--- config.mk ---
export PLATFORM = asap7
export DESIGN_NAME = wb_writer
export DESIGN_NICKNAME = d
export VERILOG_FILES = /design/src/rtl/mips_pkg.sv /design/src/rtl/wb_fifo.sv /design/src/rtl/wb_writer.sv
export SDC_FILE = /design/constraint.sdc
export NUM_CORES = 1
export LEC_CHECK = 0
export BUFFER_PORTS_ARGS = -buffer_cell BUFx2_ASAP7_75t_R
export CAP_MARGIN = 20
export CORE_MARGIN = 1.2
export CORE_UTILIZATION = 59
export CORNER = TC
export DETAILED_ROUTE_END_ITERATION = 8
export PLACE_DENSITY_LB_ADDON = 0.15
export RECOVER_POWER = 50
export SLEW_MARGIN = 20
export SYNTH_ARGS = -nofsm -noshare
export SYNTH_HDL_FRONTEND = slang
export SYNTH_SLANG_ARGS = --single-unit
--- constraint.sdc ---
# times in ps, capacitances in fF
create_clock -name clk -period 290 [get_ports clk]
set_clock_uncertainty 15 [all_clocks]
set_input_delay 0 -clock clk [delete_from_list [all_inputs] [get_ports clk]]
set_output_delay 0 -clock clk [all_outputs]
set_load 5 [all_outputs]
--- src/rtl/mips_pkg.sv ---
// Shared register-file writeback constants and the request record carried through the write path.
package mips_pkg;

  localparam int AW = 5;
  localparam int DW = 32;
  localparam logic [AW-1:0] REG_ZERO = '0;

  typedef struct packed {
    logic [AW-1:0] addr;
    logic [DW-1:0] data;
  } wb_req_t;

endpackage

--- src/rtl/wb_fifo.sv ---
// Circular queue for long-latency writebacks, exposing every entry's address for hazard lookup.
// Latency: a pushed entry is visible at the head on the following cycle.
// Backpressure: full/empty come from registered count; caller never pushes when full nor pops when empty.
module wb_fifo #(
  parameter int DEPTH = 4,
  parameter int AW    = 5,
  parameter int DW    = 32
) (
  input  logic                        clk,
  input  logic                        rst,
  input  logic                        push,
  input  logic [AW-1:0]               push_addr,
  input  logic [DW-1:0]               push_data,
  input  logic                        pop,
  output logic                        full,
  output logic                        empty,
  output logic [$clog2(DEPTH):0]      count,
  output logic [AW-1:0]               head_addr,
  output logic [DW-1:0]               head_data,
  output logic [DEPTH-1:0]            ent_vld,
  output logic [DEPTH-1:0][AW-1:0]    ent_addr
);

  localparam int PW = $clog2(DEPTH);
  localparam int CW = PW + 1;

  logic [PW-1:0] rd_ptr_q, rd_ptr_d;
  logic [PW-1:0] wr_ptr_q, wr_ptr_d;
  logic [CW-1:0] cnt_q, cnt_d;
  logic [AW-1:0] addr_q [DEPTH];
  logic [AW-1:0] addr_d [DEPTH];
  logic [DW-1:0] data_q [DEPTH];
  logic [DW-1:0] data_d [DEPTH];

  always_comb begin
    rd_ptr_d = rd_ptr_q;
    wr_ptr_d = wr_ptr_q;
    cnt_d    = cnt_q;
    addr_d   = addr_q;
    data_d   = data_q;
    if (push) begin
      addr_d[wr_ptr_q] = push_addr;
      data_d[wr_ptr_q] = push_data;
      wr_ptr_d         = wr_ptr_q + PW'(1);
    end
    if (pop) begin
      rd_ptr_d = rd_ptr_q + PW'(1);
    end
    if (push && !pop) begin
      cnt_d = cnt_q + CW'(1);
    end else if (pop && !push) begin
      cnt_d = cnt_q - CW'(1);
    end
  end

  always_ff @(posedge clk) begin
    if (rst) begin
      rd_ptr_q <= '0;
      wr_ptr_q <= '0;
      cnt_q    <= '0;
    end else begin
      rd_ptr_q <= rd_ptr_d;
      wr_ptr_q <= wr_ptr_d;
      cnt_q    <= cnt_d;
    end
  end

  // Storage needs no reset: validity is defined purely by pointers and count.
  always_ff @(posedge clk) begin
    addr_q <= addr_d;
    data_q <= data_d;
  end

  // Entry i is live when its distance from the read pointer is below the occupancy.
  always_comb begin
    ent_vld  = '0;
    ent_addr = '0;
    for (int i = 0; i < DEPTH; i++) begin
      ent_vld[i]  = ({1'b0, PW'(i) - rd_ptr_q} < cnt_q);
      ent_addr[i] = addr_q[i];
    end
  end

  assign full      = (cnt_q == CW'(DEPTH));
  assign empty     = (cnt_q == '0);
  assign count     = cnt_q;
  assign head_addr = addr_q[rd_ptr_q];
  assign head_data = data_q[rd_ptr_q];

endmodule

--- src/rtl/wb_writer.sv ---
// Merges primary and queued secondary writebacks into one registered RF write port; WB_BYPASS_EN lets idle secondaries skip the queue.
// Latency: primary 1 cycle; secondary 2 cycles via the queue (1 cycle when bypassed).
// Backpressure: primary always accepted; s_ready drops only when the queue is full (registered, no path from p_valid).
module wb_writer #(
  parameter int DEPTH = 4,
  parameter int AW    = mips_pkg::AW,
  parameter int DW    = mips_pkg::DW
) (
  input  logic                   clk,
  input  logic                   rst,
  input  logic                   p_valid,
  input  logic [AW-1:0]          p_addr,
  input  logic [DW-1:0]          p_data,
  input  logic                   s_valid,
  output logic                   s_ready,
  input  logic [AW-1:0]          s_addr,
  input  logic [DW-1:0]          s_data,
  input  logic [AW-1:0]          raddr1,
  input  logic [AW-1:0]          raddr2,
  output logic                   hazard1,
  output logic                   hazard2,
  output logic                   we,
  output logic [AW-1:0]          waddr,
  output logic [DW-1:0]          wdata,
  output logic [$clog2(DEPTH):0] fifo_cnt
);

  import mips_pkg::*;

  wb_req_t out_q, out_d;
  logic    we_q, we_d;

  logic                     p_hit;
  logic                     s_take;
  logic                     s_fwd;
  logic                     f_push;
  logic                     f_pop;
  logic                     f_full;
  logic                     f_empty;
  logic [AW-1:0]            f_head_addr;
  logic [DW-1:0]            f_head_data;
  logic [DEPTH-1:0]         f_ent_vld;
  logic [DEPTH-1:0][AW-1:0] f_ent_addr;

  wb_fifo #(
    .DEPTH (DEPTH),
    .AW    (AW),
    .DW    (DW)
  ) u_fifo (
    .clk       (clk),
    .rst       (rst),
    .push      (f_push),
    .push_addr (s_addr),
    .push_data (s_data),
    .pop       (f_pop),
    .full      (f_full),
    .empty     (f_empty),
    .count     (fifo_cnt),
    .head_addr (f_head_addr),
    .head_data (f_head_data),
    .ent_vld   (f_ent_vld),
    .ent_addr  (f_ent_addr)
  );

  assign s_ready = !f_full;
  assign p_hit   = p_valid && (p_addr != REG_ZERO);
  // $0 secondaries are handshaken normally but dropped here.
  assign s_take  = s_valid && s_ready && (s_addr != REG_ZERO);

`ifdef WB_BYPASS_EN
  assign s_fwd = s_take && f_empty && !p_hit;
`else
  assign s_fwd = 1'b0;
`endif

  assign f_push = s_take && !s_fwd;
  assign f_pop  = !p_hit && !f_empty;

  always_comb begin
    we_d  = 1'b1;
    out_d = out_q;
    if (p_hit) begin
      out_d = '{addr: p_addr, data: p_data};
    end else if (f_pop) begin
      out_d = '{addr: f_head_addr, data: f_head_data};
    end else if (s_fwd) begin
      out_d = '{addr: s_addr, data: s_data};
    end else begin
      we_d = 1'b0;
    end
  end

  always_ff @(posedge clk) begin
    if (rst) begin
      we_q  <= 1'b0;
      out_q <= '0;
    end else begin
      we_q  <= we_d;
      out_q <= out_d;
    end
  end

  assign we    = we_q;
  assign waddr = out_q.addr;
  assign wdata = out_q.data;

  // Pending writes are the in-flight output stage plus every live queue entry.
  always_comb begin
    hazard1 = we_q && (out_q.addr == raddr1);
    hazard2 = we_q && (out_q.addr == raddr2);
    for (int i = 0; i < DEPTH; i++) begin
      if (f_ent_vld[i] && (f_ent_addr[i] == raddr1)) hazard1 = 1'b1;
      if (f_ent_vld[i] && (f_ent_addr[i] == raddr2)) hazard2 = 1'b1;
    end
    if (raddr1 == REG_ZERO) hazard1 = 1'b0;
    if (raddr2 == REG_ZERO) hazard2 = 1'b0;
  end

endmodule
==> flow_summary.toml, run 1 <==
[worst_setup_path]
path_cells = "BUFx6f -> AO21x1 -> OA221x2 -> OA22x2 -> OA211x2 -> AOI21x1 -> BUFx3"
cp_slowest_cell = "DFFHQNx1"
r2r_start = "u_fifo.rd_ptr_q[0]"
arrival_ps = 346
startpoint_type = "flip-flop"
cp.required_ps = 275
rrSetupSlack_ps = -54
worstPathMaxFanout = 6
end_kind = "output port"
slowest_delay_ps = 58
reg2reg_to = "wdata[13]"
rr_worst_depth = 11
crit_cells = 7
path_buf_inv = 2
cpLargestDelayFamily = "compound AO/OA/AOI/OAI gates"
worst-setup-path-type = "flip-flop to output port"

[clock_network]
htreeDepth = 4
cts.sinks = 193
tritoncts = "done"
clock_latency_ps = 94
clk_pin_slew_ps = 20
max-clock-path-buffers = 2
cts-root-buf = "BUFx4"
numCtsBuffers = 17

[synthesis]
ys_types = 34
syn_area_per_cell_um2 = 0.125
yosys_register_bits = 193
yosys-top-cells-area = "DFFHQNx1, NAND2x1, AO21x1"
syn_nets = 1257
seq_area_frac_synth_pct = 38.4
synth.top_cell.area_share_pct = 38.4
yosys.area.top_type = "DFFHQNx1"
netlist_area_um2 = 147
synth_cells = 1169
yosysWarnings = 1

[timing]
setup_violations = 42
relSlewSlack_pct = 56.9
final.hold.worst_slack_ps = -1.52
rsz0062_at_grt = "true"
timing.fmax_mhz = 2770
tightest_slew_ps = 138
period_minus_slack_ps = 361
timing.final.ws_setup_ps = -71.5
finalCritPeriodShare_pct = 125
hold_viol = 1
finalMaxSlewViolations = 0

[drt]
dr.pass1.iters = 4
drcViolationCount = 0
route.m4.wl_um = 410
via_per_inst = 7.02
m2_length_um = 1320
drt_iter0_markers = 239
ant_nets = 0
dr_total_vias = 12600
wl_m3_um = 1900
drt-total-wl_um = 3720
wire_per_inst_um = 2.07

[pwr]
p_sw_w = 0.00106
p_per_area_nw_per_um2 = 17200
irDropWorstVdd_uv = 6880
swShare_pct = 31.5
power_frac_clock_pct = 21.1
power_frac_comb_pct = 39.1
p_seq_share_pct = 39.8
p_int_w = 0.00230
power_leakage_nw = 180

[cells_and_area]
final_util_pct = 80.8
nets = 1756
nFillCells = 1082
post_layout_nonfiller_instances = 1795
syn_to_final_growth_pct = 33.3
layout-drive-gt1-share_pct = 49.9
diodes = 0

[min_path]
holdPathEnd = "wdata[14]"
holdCritPathClass = "input port to flip-flop"
min_from = "p_data[14]"
holdPathStages = 7

[global_routing]
globalRouteOverflowTotal = 0
groute.layer.m2.usage_pct = 29.4
use_m4_pct = 2.72
grt_max_degree = 45
grtUsagem3_pct = 27.5
grt_pass1_vias = 11200
grt.busiest_layer = "M2"
grt_usage_pct = 12.8
grt_pass1_wl_um = 5510

[die]
std_cell_rows = 57
io_pins = 132
initial_core_util_pct = 60.6
dieArea_um2 = 330
die_width_um = 18.2
fp.coreArea_um2 = 242
die_height_um = 18.2

[place]
portBuffers = 131
dp_cells = 1370
finalWeightedCongestion = 0.559
dp_hpwl_um = 2040

[outcome]
violations = "negative hold slack, negative setup slack"
status = "finished, violations left"

[job]
maxCapViolations = 0
==> synth_stat cells <==
cell type and instances:
NOR3x1 1, AOI21x1 2, DFFHQNx1 193, AOI221x1 1, NAND2x1 147, AND2x2 11
AO31x2 1, OR5x1 11, XNOR2x2 49, AO221x1 3, BUFx3 28, BUFx12f 9
OAI21x1 2, OA22x2 2, AND3x1 72, AO22x1 1, BUFx4f 1, OA211x2 77
NAND2x2 1, OA21x2 70, OR4x1 3, AND4x1 43, AO21x1 124, BUFx6f 6
XOR2x2 1, OR3x1 44, OAI22x1 2, BUFx2 59, NOR2x1 77, INVx8 1
AO32x1 2, INVx1 122, OA221x2 1, AND3x2 2
==> sequential cells by signal, indices dropped and copies added (netlist names) <==
register / flops
u_fifo.data_q: 128
wdata: 32
u_fifo.ent_addr: 20
waddr: 5
u_fifo.count: 3
u_fifo.rd_ptr_q: 2
u_fifo.wr_ptr_q: 2
we: 1
==> stage by stage <==
step           cell area, um2  total power, W  hold WS [ps]  worst slack, ps  TNS (ps)
2_1_floorplan             147         0.00229         -20.3             15.5         0
3_3_place_gp              156         0.00245         -1.52            -5.05     -37.3
3_5_place_dp              156         0.00246        -0.569            -7.82     -51.9
4_1_cts                   189         0.00330         -58.8            -63.6      -648
5_1_grt                   195         0.00344        -0.132            -78.3     -1754
6_report                  195         0.00336         -1.52            -71.5     -1636
==> per-layer routing <==
| layer | up-vias | share of wire (%) |
|---|---|---|
| M1 | 4919 | - |
| M2 | 6679 | 35 |
| M3 | 904 | 51 |
| M4 | 96 | 11 |
| M5 | 0 | 2.5 |
| M6 | 0 | 0 |
| M7 | - | 0 |
==> layout make-up <==
| cell class | count | area (um2) | share of cell area [%] |
|---|---|---|---|
| clock inverters | 10 | 1.79 | 0.918 |
| flip-flops and latches | 193 | 56.3 | 28.8 |
| well taps | 114 | 3.32 | 1.70 |
| multi-input cells | 750 | 75.0 | 38.4 |
| clock buffers | 22 | 4.87 | 2.49 |
| repair buffers | 583 | 48.7 | 24.9 |
| inverters | 123 | 5.48 | 2.81 |
==> repair_timing <==
| action | in CTS | in global routing |
|---|---|---|
| hold buffers | 286 | 81 |
| setup buffers | 10 | 5 |
| hold endpoints to repair | 192 | 41 |
| cloned | 11 | 0 |
| setup endpoints to repair | 11 | 75 |
| pin swaps | 16 | 7 |
| resized for setup | 35 | 11 |
==> worst min-delay path: cells and delay by family <==
family                 cells  cell delay (ps)
buffers and inverters      5               84
AOI/OAI and AO/OA          1               22
and+or+nand+nor            1               15
==> power by group through the flow <==
stage	logic [W]	clock network (W)	registers, W
after floorplan	0.000936	0	0.00135
after global placement	0.00109	0	0.00136
after detailed placement	0.00110	0	0.00136
after CTS	0.00126	0.000708	0.00133
after global routing	0.00136	0.000730	0.00135
final	0.00131	0.000710	0.00134
==> worst max-delay path by stage <==
stage                         from                 end  slack [ps]
4_1_cts        u_fifo.ent_addr[14]             hazard2         -64
3_3_place_gp    u_fifo.rd_ptr_q[0]           wdata[14]          -5
5_1_grt            u_fifo.count[0]             hazard2         -78
3_5_place_dp    u_fifo.rd_ptr_q[0]           wdata[18]          -8
2_1_floorplan      u_fifo.count[2]  u_fifo.ent_addr[9]          15
6_report           u_fifo.count[1]             hazard2         -71
==> cells in the final DEF, fill, tap and decap left out, types with 11 or more instances in the layout <==
| master | instances |
|---|---|
| NOR2x1 | 77 |
| NAND2x1 | 143 |
| BUFx6f | 17 |
| OR5x1 | 11 |
| BUFx12f | 11 |
| OR3x1 | 43 |
| AND4x1 | 43 |
| AO21x1 | 124 |
| BUFx3 | 44 |
| OA21x2 | 70 |
| BUFx2 | 500 |
| XNOR2x2 | 49 |
| AND3x1 | 71 |
| INVx1 | 122 |
| DFFHQNx1 | 191 |
| BUFx10 | 22 |
| AND2x2 | 11 |
| OA211x2 | 77 |
==> cell families after synthesis <==
group                     count (synthesis)  share of synthesized area, %
AOI/OAI and AO/OA                       288                          20.1
xor gates and xnor gates                 50                          5.47
buffers and inverters                   226                          10.6
DFF                                     193                          38.4
and+or+nand+nor                         412                          25.4
(Power assumes the default switching activity.)
==> inputs of run 2 (changes only) <==
--- a/config.mk
+++ b/config.mk
@@ -17,3 +17,4 @@
 export SYNTH_ARGS = -nofsm -noshare
 export SYNTH_HDL_FRONTEND = slang
 export SYNTH_SLANG_ARGS = --single-unit
+export TNS_END_PERCENT = 1
==> run 2 against run 1 <==
Net effect:
- the run ends with negative setup slack unresolved
- critical path depth is 1 higher
- fmax is 4.2% lower
- hold slack gained 4.9 ps
- non-clock buffer count decreased by 20
- largest power group unchanged
==> flow_summary.toml, run 2 (synthesized netlist as in run 1, its figures left out) <==
[outcome]
status = "finished, violations left"
violations = "negative setup slack"

[cells_and_area]
diodes = 0
largest_register_ffs = 128
final_util_pct = 78.7
nets = 1736
nFillCells = 1133
syn_to_final_growth_pct = 29.9
layout-drive-gt1-share_pct = 49.1
largest_register = "u_fifo.data_q"
mostFrequentLayoutCell = "BUFx2"
mostFrequentLayoutCells = "BUFx2, DFFHQNx1, NAND2x1"

[worst_setup_path]
worstPathMaxFanout = 72
r2r_start = "u_fifo.rd_ptr_q[0]"
worst-setup-path-type = "flip-flop to flip-flop"
worstSetupStartpoint = "u_fifo.rd_ptr_q[0]"
end_kind = "flip-flop"
arrival_ps = 436
startpoint_type = "flip-flop"
cp.required_ps = 349

[place]
finalWeightedCongestion = 0.559
portBuffers = 131
dp_hpwl_um = 2040

[drt]
dr_total_vias = 12300
wire_per_inst_um = 2.02
dr.pass1.iters = 4
route.m4.wl_um = 385
drt_iter0_markers = 228
drt-total-wl_um = 3590
m2_length_um = 1290
via_per_inst = 6.95
ant_nets = 0
drcViolationCount = 0
wl_m3_um = 1820

[timing]
tightest_slew_ps = 172
finalCritPeriodShare_pct = 130
finalMaxSlewViolations = 0
hold_viol = 0
timing.fmax_mhz = 2650
rsz0062_at_grt = "true"
period_minus_slack_ps = 377
setup_violations = 144
timing.final.ws_setup_ps = -87.3
relSlewSlack_pct = 46.3

[die]
std_cell_rows = 57
dieArea_um2 = 330
die_height_um = 18.2
fp.coreArea_um2 = 242
initial_core_util_pct = 60.6
io_pins = 132
die_width_um = 18.2

[global_routing]
grt_usage_pct = 12.3
grt_pass1_wl_um = 5320
globalRouteOverflowTotal = 0
grt_pass1_vias = 11000
grt_max_degree = 73

[clock_network]
max-clock-path-buffers = 2
cts-root-buf = "BUFx4"
htreeDepth = 4
clk_pin_slew_ps = 20
numCtsBuffers = 17
cts.sinks = 193
clock_latency_ps = 90
tritoncts = "done"

[min_path]
holdCritPathClass = "input port to flip-flop"
min_from = "p_data[14]"

[pwr]
fin_total_pwr_w = 0.00326
irDropWorstVdd_uv = 6870
p_per_area_nw_per_um2 = 17100
power_leakage_nw = 168

[job]
maxCapViolations = 0
-- run 2: cell count changes in the layout (fill, tap and decap cells not counted), moves of 2 or more --
cell,change
BUFx10,-3
BUFx12f,-10
BUFx16f,-4
BUFx3,-2
NAND2x1,+2
NAND2x2,-2
-- run 2: through the flow --
stage / setup slack (ps) / area [um2] / hold WS, ps / cells / TNS [ps]
final: -87.3 / 190 / 3.38 / 1775 / -2353
after global routing: -78.2 / 190 / 1.69 / 1775 / -3430
after CTS: -63.6 / 184 / -60.9 / 1692 / -696
after detailed placement: -7.82 / 156 / -0.569 / 1370 / -51.9
after global placement: -5.05 / 156 / -1.52 / 1370 / -37.3
after floorplan: 15.5 / 147 / -20.3 / 1169 / 0
-- run 2: path summary, 6_finish.rpt --
path | endpoint | slack (ps) | cells past startpoint
worst min register to register | u_fifo.data_q[30] | 50 | 2
worst max register to register | wdata[17] | -87 | 8
worst min-delay path | wdata[14] | 3 | 7
worst max-delay path | wdata[17] | -87 | 8
-- run 2: worst max-delay path: stages, from the launching register on --
cell	delay [ps]
DFFHQNx3	79
BUFx3	27
BUFx3	23
BUFx24	31
NAND2x1	38
OA211x2	32
OR3x1	17
AND3x1	25
OA21x2	22
-- run 2: final cells by class --
class | instances | area, um2 | area share [%]
multi-input combinational | 750 | 74.9 | 39.3
sequential | 193 | 56.3 | 29.6
timing repair buffer | 563 | 43.8 | 23.0
inverter | 123 | 5.38 | 2.83
clock buffer | 22 | 4.87 | 2.56
tap | 114 | 3.32 | 1.75
clock inverter | 10 | 1.79 | 0.942
-- run 2: layer usage --
layer | part of all wire [%] | vias to the layer above | global-route usage, %
M1 | - | 4879 | -
M4 | 11 | 104 | 2.62
M6 | 0 | 0 | 0
M2 | 36 | 6564 | 28.6
M7 | 0 | - | 0
M5 | 2.6 | 0 | 2.28
M3 | 51 | 787 | 26.0
-- run 2: report_power, final --
group	total, W	switching [W]	internal (W)
Combinational	0.00122	0.000537	0.000681
Clock	0.000710	0.000330	0.000379
Sequential	0.00133	0.000167	0.00117
-- run 2: repair_timing --
item | CTS | global route
endpoints found under the hold margin | 192 | 41
setup buffers | 7 | 0
hold buffers | 283 | 83
setup endpoints to repair | 11 | 71
pin swaps | 5 | 9
gates resized for setup | 8 | 9
==> inputs of run 3 (changes only) <==
--- a/config.mk
+++ b/config.mk
@@ -5,7 +5,7 @@
 export SDC_FILE = /design/constraint.sdc
 export NUM_CORES = 1
 export LEC_CHECK = 0
-export BUFFER_PORTS_ARGS = -buffer_cell BUFx2_ASAP7_75t_R
+export BUFFER_PORTS_ARGS = -buffer_cell BUFx3_ASAP7_75t_R
 export CAP_MARGIN = 20
 export CORE_MARGIN = 1.2
 export CORE_UTILIZATION = 59
==> run 3 against run 2 <==
Net effect:
- the run still ends with negative setup slack unresolved
- critical path depth decreased by 1
- via count is 1.4% lower
- clock-buffer cell count up 2
- utilization decreased by 0.44 points
- non-clock buffer count shrank 26
- sequential share of layout area increased by 0.17 points
==> flow_summary.toml, run 3 (synthesized netlist as in run 1, its figures left out) <==
[outcome]
status = "finished, violations left"
violations = "negative setup slack"

[place]
dp_hpwl_um = 2040
finalWeightedCongestion = 0.555
dpl-instance-area_um2 = 158
dp_cells = 1368
dp_slack_ps = 0.501
portBuffers = 131

[cells_and_area]
syn_to_final_growth_pct = 29.1
mostFrequentLayoutCell = "BUFx2"
regArea_um2 = 56.3
final_area_um2 = 189
post_layout_nonfiller_instances = 1749
largest_register = "u_fifo.data_q"
nets = 1710
diodes = 0
nFillCells = 1169
mostFrequentLayoutCells = "BUFx2, DFFHQNx1, NAND2x1"
largest_register_ffs = 128
layout-drive-gt1-share_pct = 48.3
multi_input_area_um2 = 74.8

[worst_setup_path]
worstSetupStartpoint = "u_fifo.count[1]"
cp_slowest_cell = "DFFHQNx1"
path_buf_inv = 2
worstPathMaxFanout = 5
reg2reg_to = "wdata[19]"
cp.required_ps = 275
path_cells = "BUFx3 -> AO21x1 -> OA221x2 -> OA22x2 -> OA211x2 -> AOI21x1 -> BUFx3"
rr_worst_depth = 7
slowest_delay_ps = 64
end_kind = "output port"
crit_top_cell = "BUFx3"
arrival_ps = 349
r2r_start = "u_fifo.rd_ptr_q[0]"
rrSetupSlack_ps = -45
startpoint_type = "flip-flop"
cpLargestDelayFamily = "compound AO/OA/AOI/OAI gates"
worst-setup-path-type = "flip-flop to output port"

[clock_network]
tritoncts = "done"
clock_latency_ps = 87
max-clock-path-buffers = 2
htreeDepth = 4
clk_pin_slew_ps = 21
numCtsBuffers = 17
cts.sinks = 193
cts-root-buf = "BUFx4"

[min_path]
holdPathEnd = "wdata[14]"
holdCritPathClass = "input port to flip-flop"
holdPathStages = 7
min_from = "p_data[14]"

[drt]
drcViolationCount = 0
route.m4.wl_um = 368
via_per_inst = 6.95
ant_nets = 0
drt-total-wl_um = 3510
wire_per_inst_um = 2.01
dr_total_vias = 12200
dr.pass1.iters = 4
wl_m3_um = 1770
m2_length_um = 1280
drt_iter0_markers = 341

[timing]
finalMaxSlewViolations = 0
hold_viol = 0
finalCritPeriodShare_pct = 126
setup_violations = 113
tightest_slew_ps = 140
rsz0062_at_grt = "true"
relSlewSlack_pct = 56.3
period_minus_slack_ps = 364
timing.final.ws_setup_ps = -74.1
timing.fmax_mhz = 2750

[global_routing]
grt_pass1_wl_um = 5360
grt_max_degree = 57
globalRouteOverflowTotal = 0
grt_usage_pct = 12.4
grt_pass1_vias = 10900

[die]
dieArea_um2 = 330
fp.coreArea_um2 = 242
die_width_um = 18.2
initial_core_util_pct = 60.6
io_pins = 132
std_cell_rows = 57
die_height_um = 18.2

[pwr]
power_leakage_nw = 168
fin_total_pwr_w = 0.00326
irDropWorstVdd_uv = 7680
p_per_area_nw_per_um2 = 17200

[job]
maxCapViolations = 0
run 3: cell count changes in the layout (fill, tap and decap cells not counted), moves of 2 or more:
cell and delta:
BUFx2 -108, INVx5 -2, INVx3 +2, BUFx3 +86
BUFx6f -5
run 3: repair_timing:
| item | in CTS | in global routing |
|---|---|---|
| resized for setup | 7 | 8 |
| setup endpoints to repair | 4 | 68 |
| setup buffers | 1 | 0 |
| hold buffers | 281 | 67 |
| pin swaps | 4 | 3 |
| endpoints found under the hold margin | 193 | 40 |
run 3: cell type report:
| class | instances | area share, % |
|---|---|---|
| clock buffer | 24 | 2.89 |
| clock inverter | 8 | 0.578 |
| inverter | 123 | 2.85 |
| multi-input combinational | 750 | 39.5 |
| sequential | 193 | 29.8 |
| tap | 114 | 1.76 |
| timing repair buffer | 537 | 22.6 |
run 3: tightest hold or removal path, cell delays in order:
cell and delay [ps]:
BUFx2 15, BUFx2 17, BUFx3 16, BUFx2 17, AND3x1 14, BUFx2 17, OA21x2 22
run 3: where the power goes:
group	leakage [nW]	internal [W]	switching, W	total, W
Clock	9.46	0.000418	0.000316	0.000734
Combinational	114	0.000670	0.000526	0.00120
Sequential	44.2	0.00117	0.000167	0.00134
run 3: stage by stage:
| stage | utilization [%] | hold WS (ps) | setup TNS [ps] |
|---|---|---|---|
| 4_1_cts | 76.6 | -64.2 | -202 |
| 2_1_floorplan | - | -20.3 | 0 |
| 6_report | 78.3 | 1.62 | -1773 |
| 3_5_place_dp | 65.3 | -3.51 | 0 |
| 5_1_grt | 78.3 | 0.155 | -2413 |
| 3_3_place_gp | 65.3 | -3.78 | -0.729 |
run 3: layer usage:
metal	global-route usage [%]	vias to the layer above	part of all wire, %
M1	-	4827	-
M3	25.6	798	50
M6	0	0	0
M2	29.1	6416	36
M5	2.64	0	2.6
M4	2.70	117	10
M7	0	-	0
run 3: how the worst max path moves through the flow:
stage	end	slack, ps	cells after the start
after floorplan	u_fifo.ent_addr[9]	15	8
final	hazard2	-74	7
after global placement	wdata[24]	-0.7	5
after CTS	hazard2	-75	7
after detailed placement	u_fifo.data_q[72]	0.5	6
after global routing	hazard2	-82	7
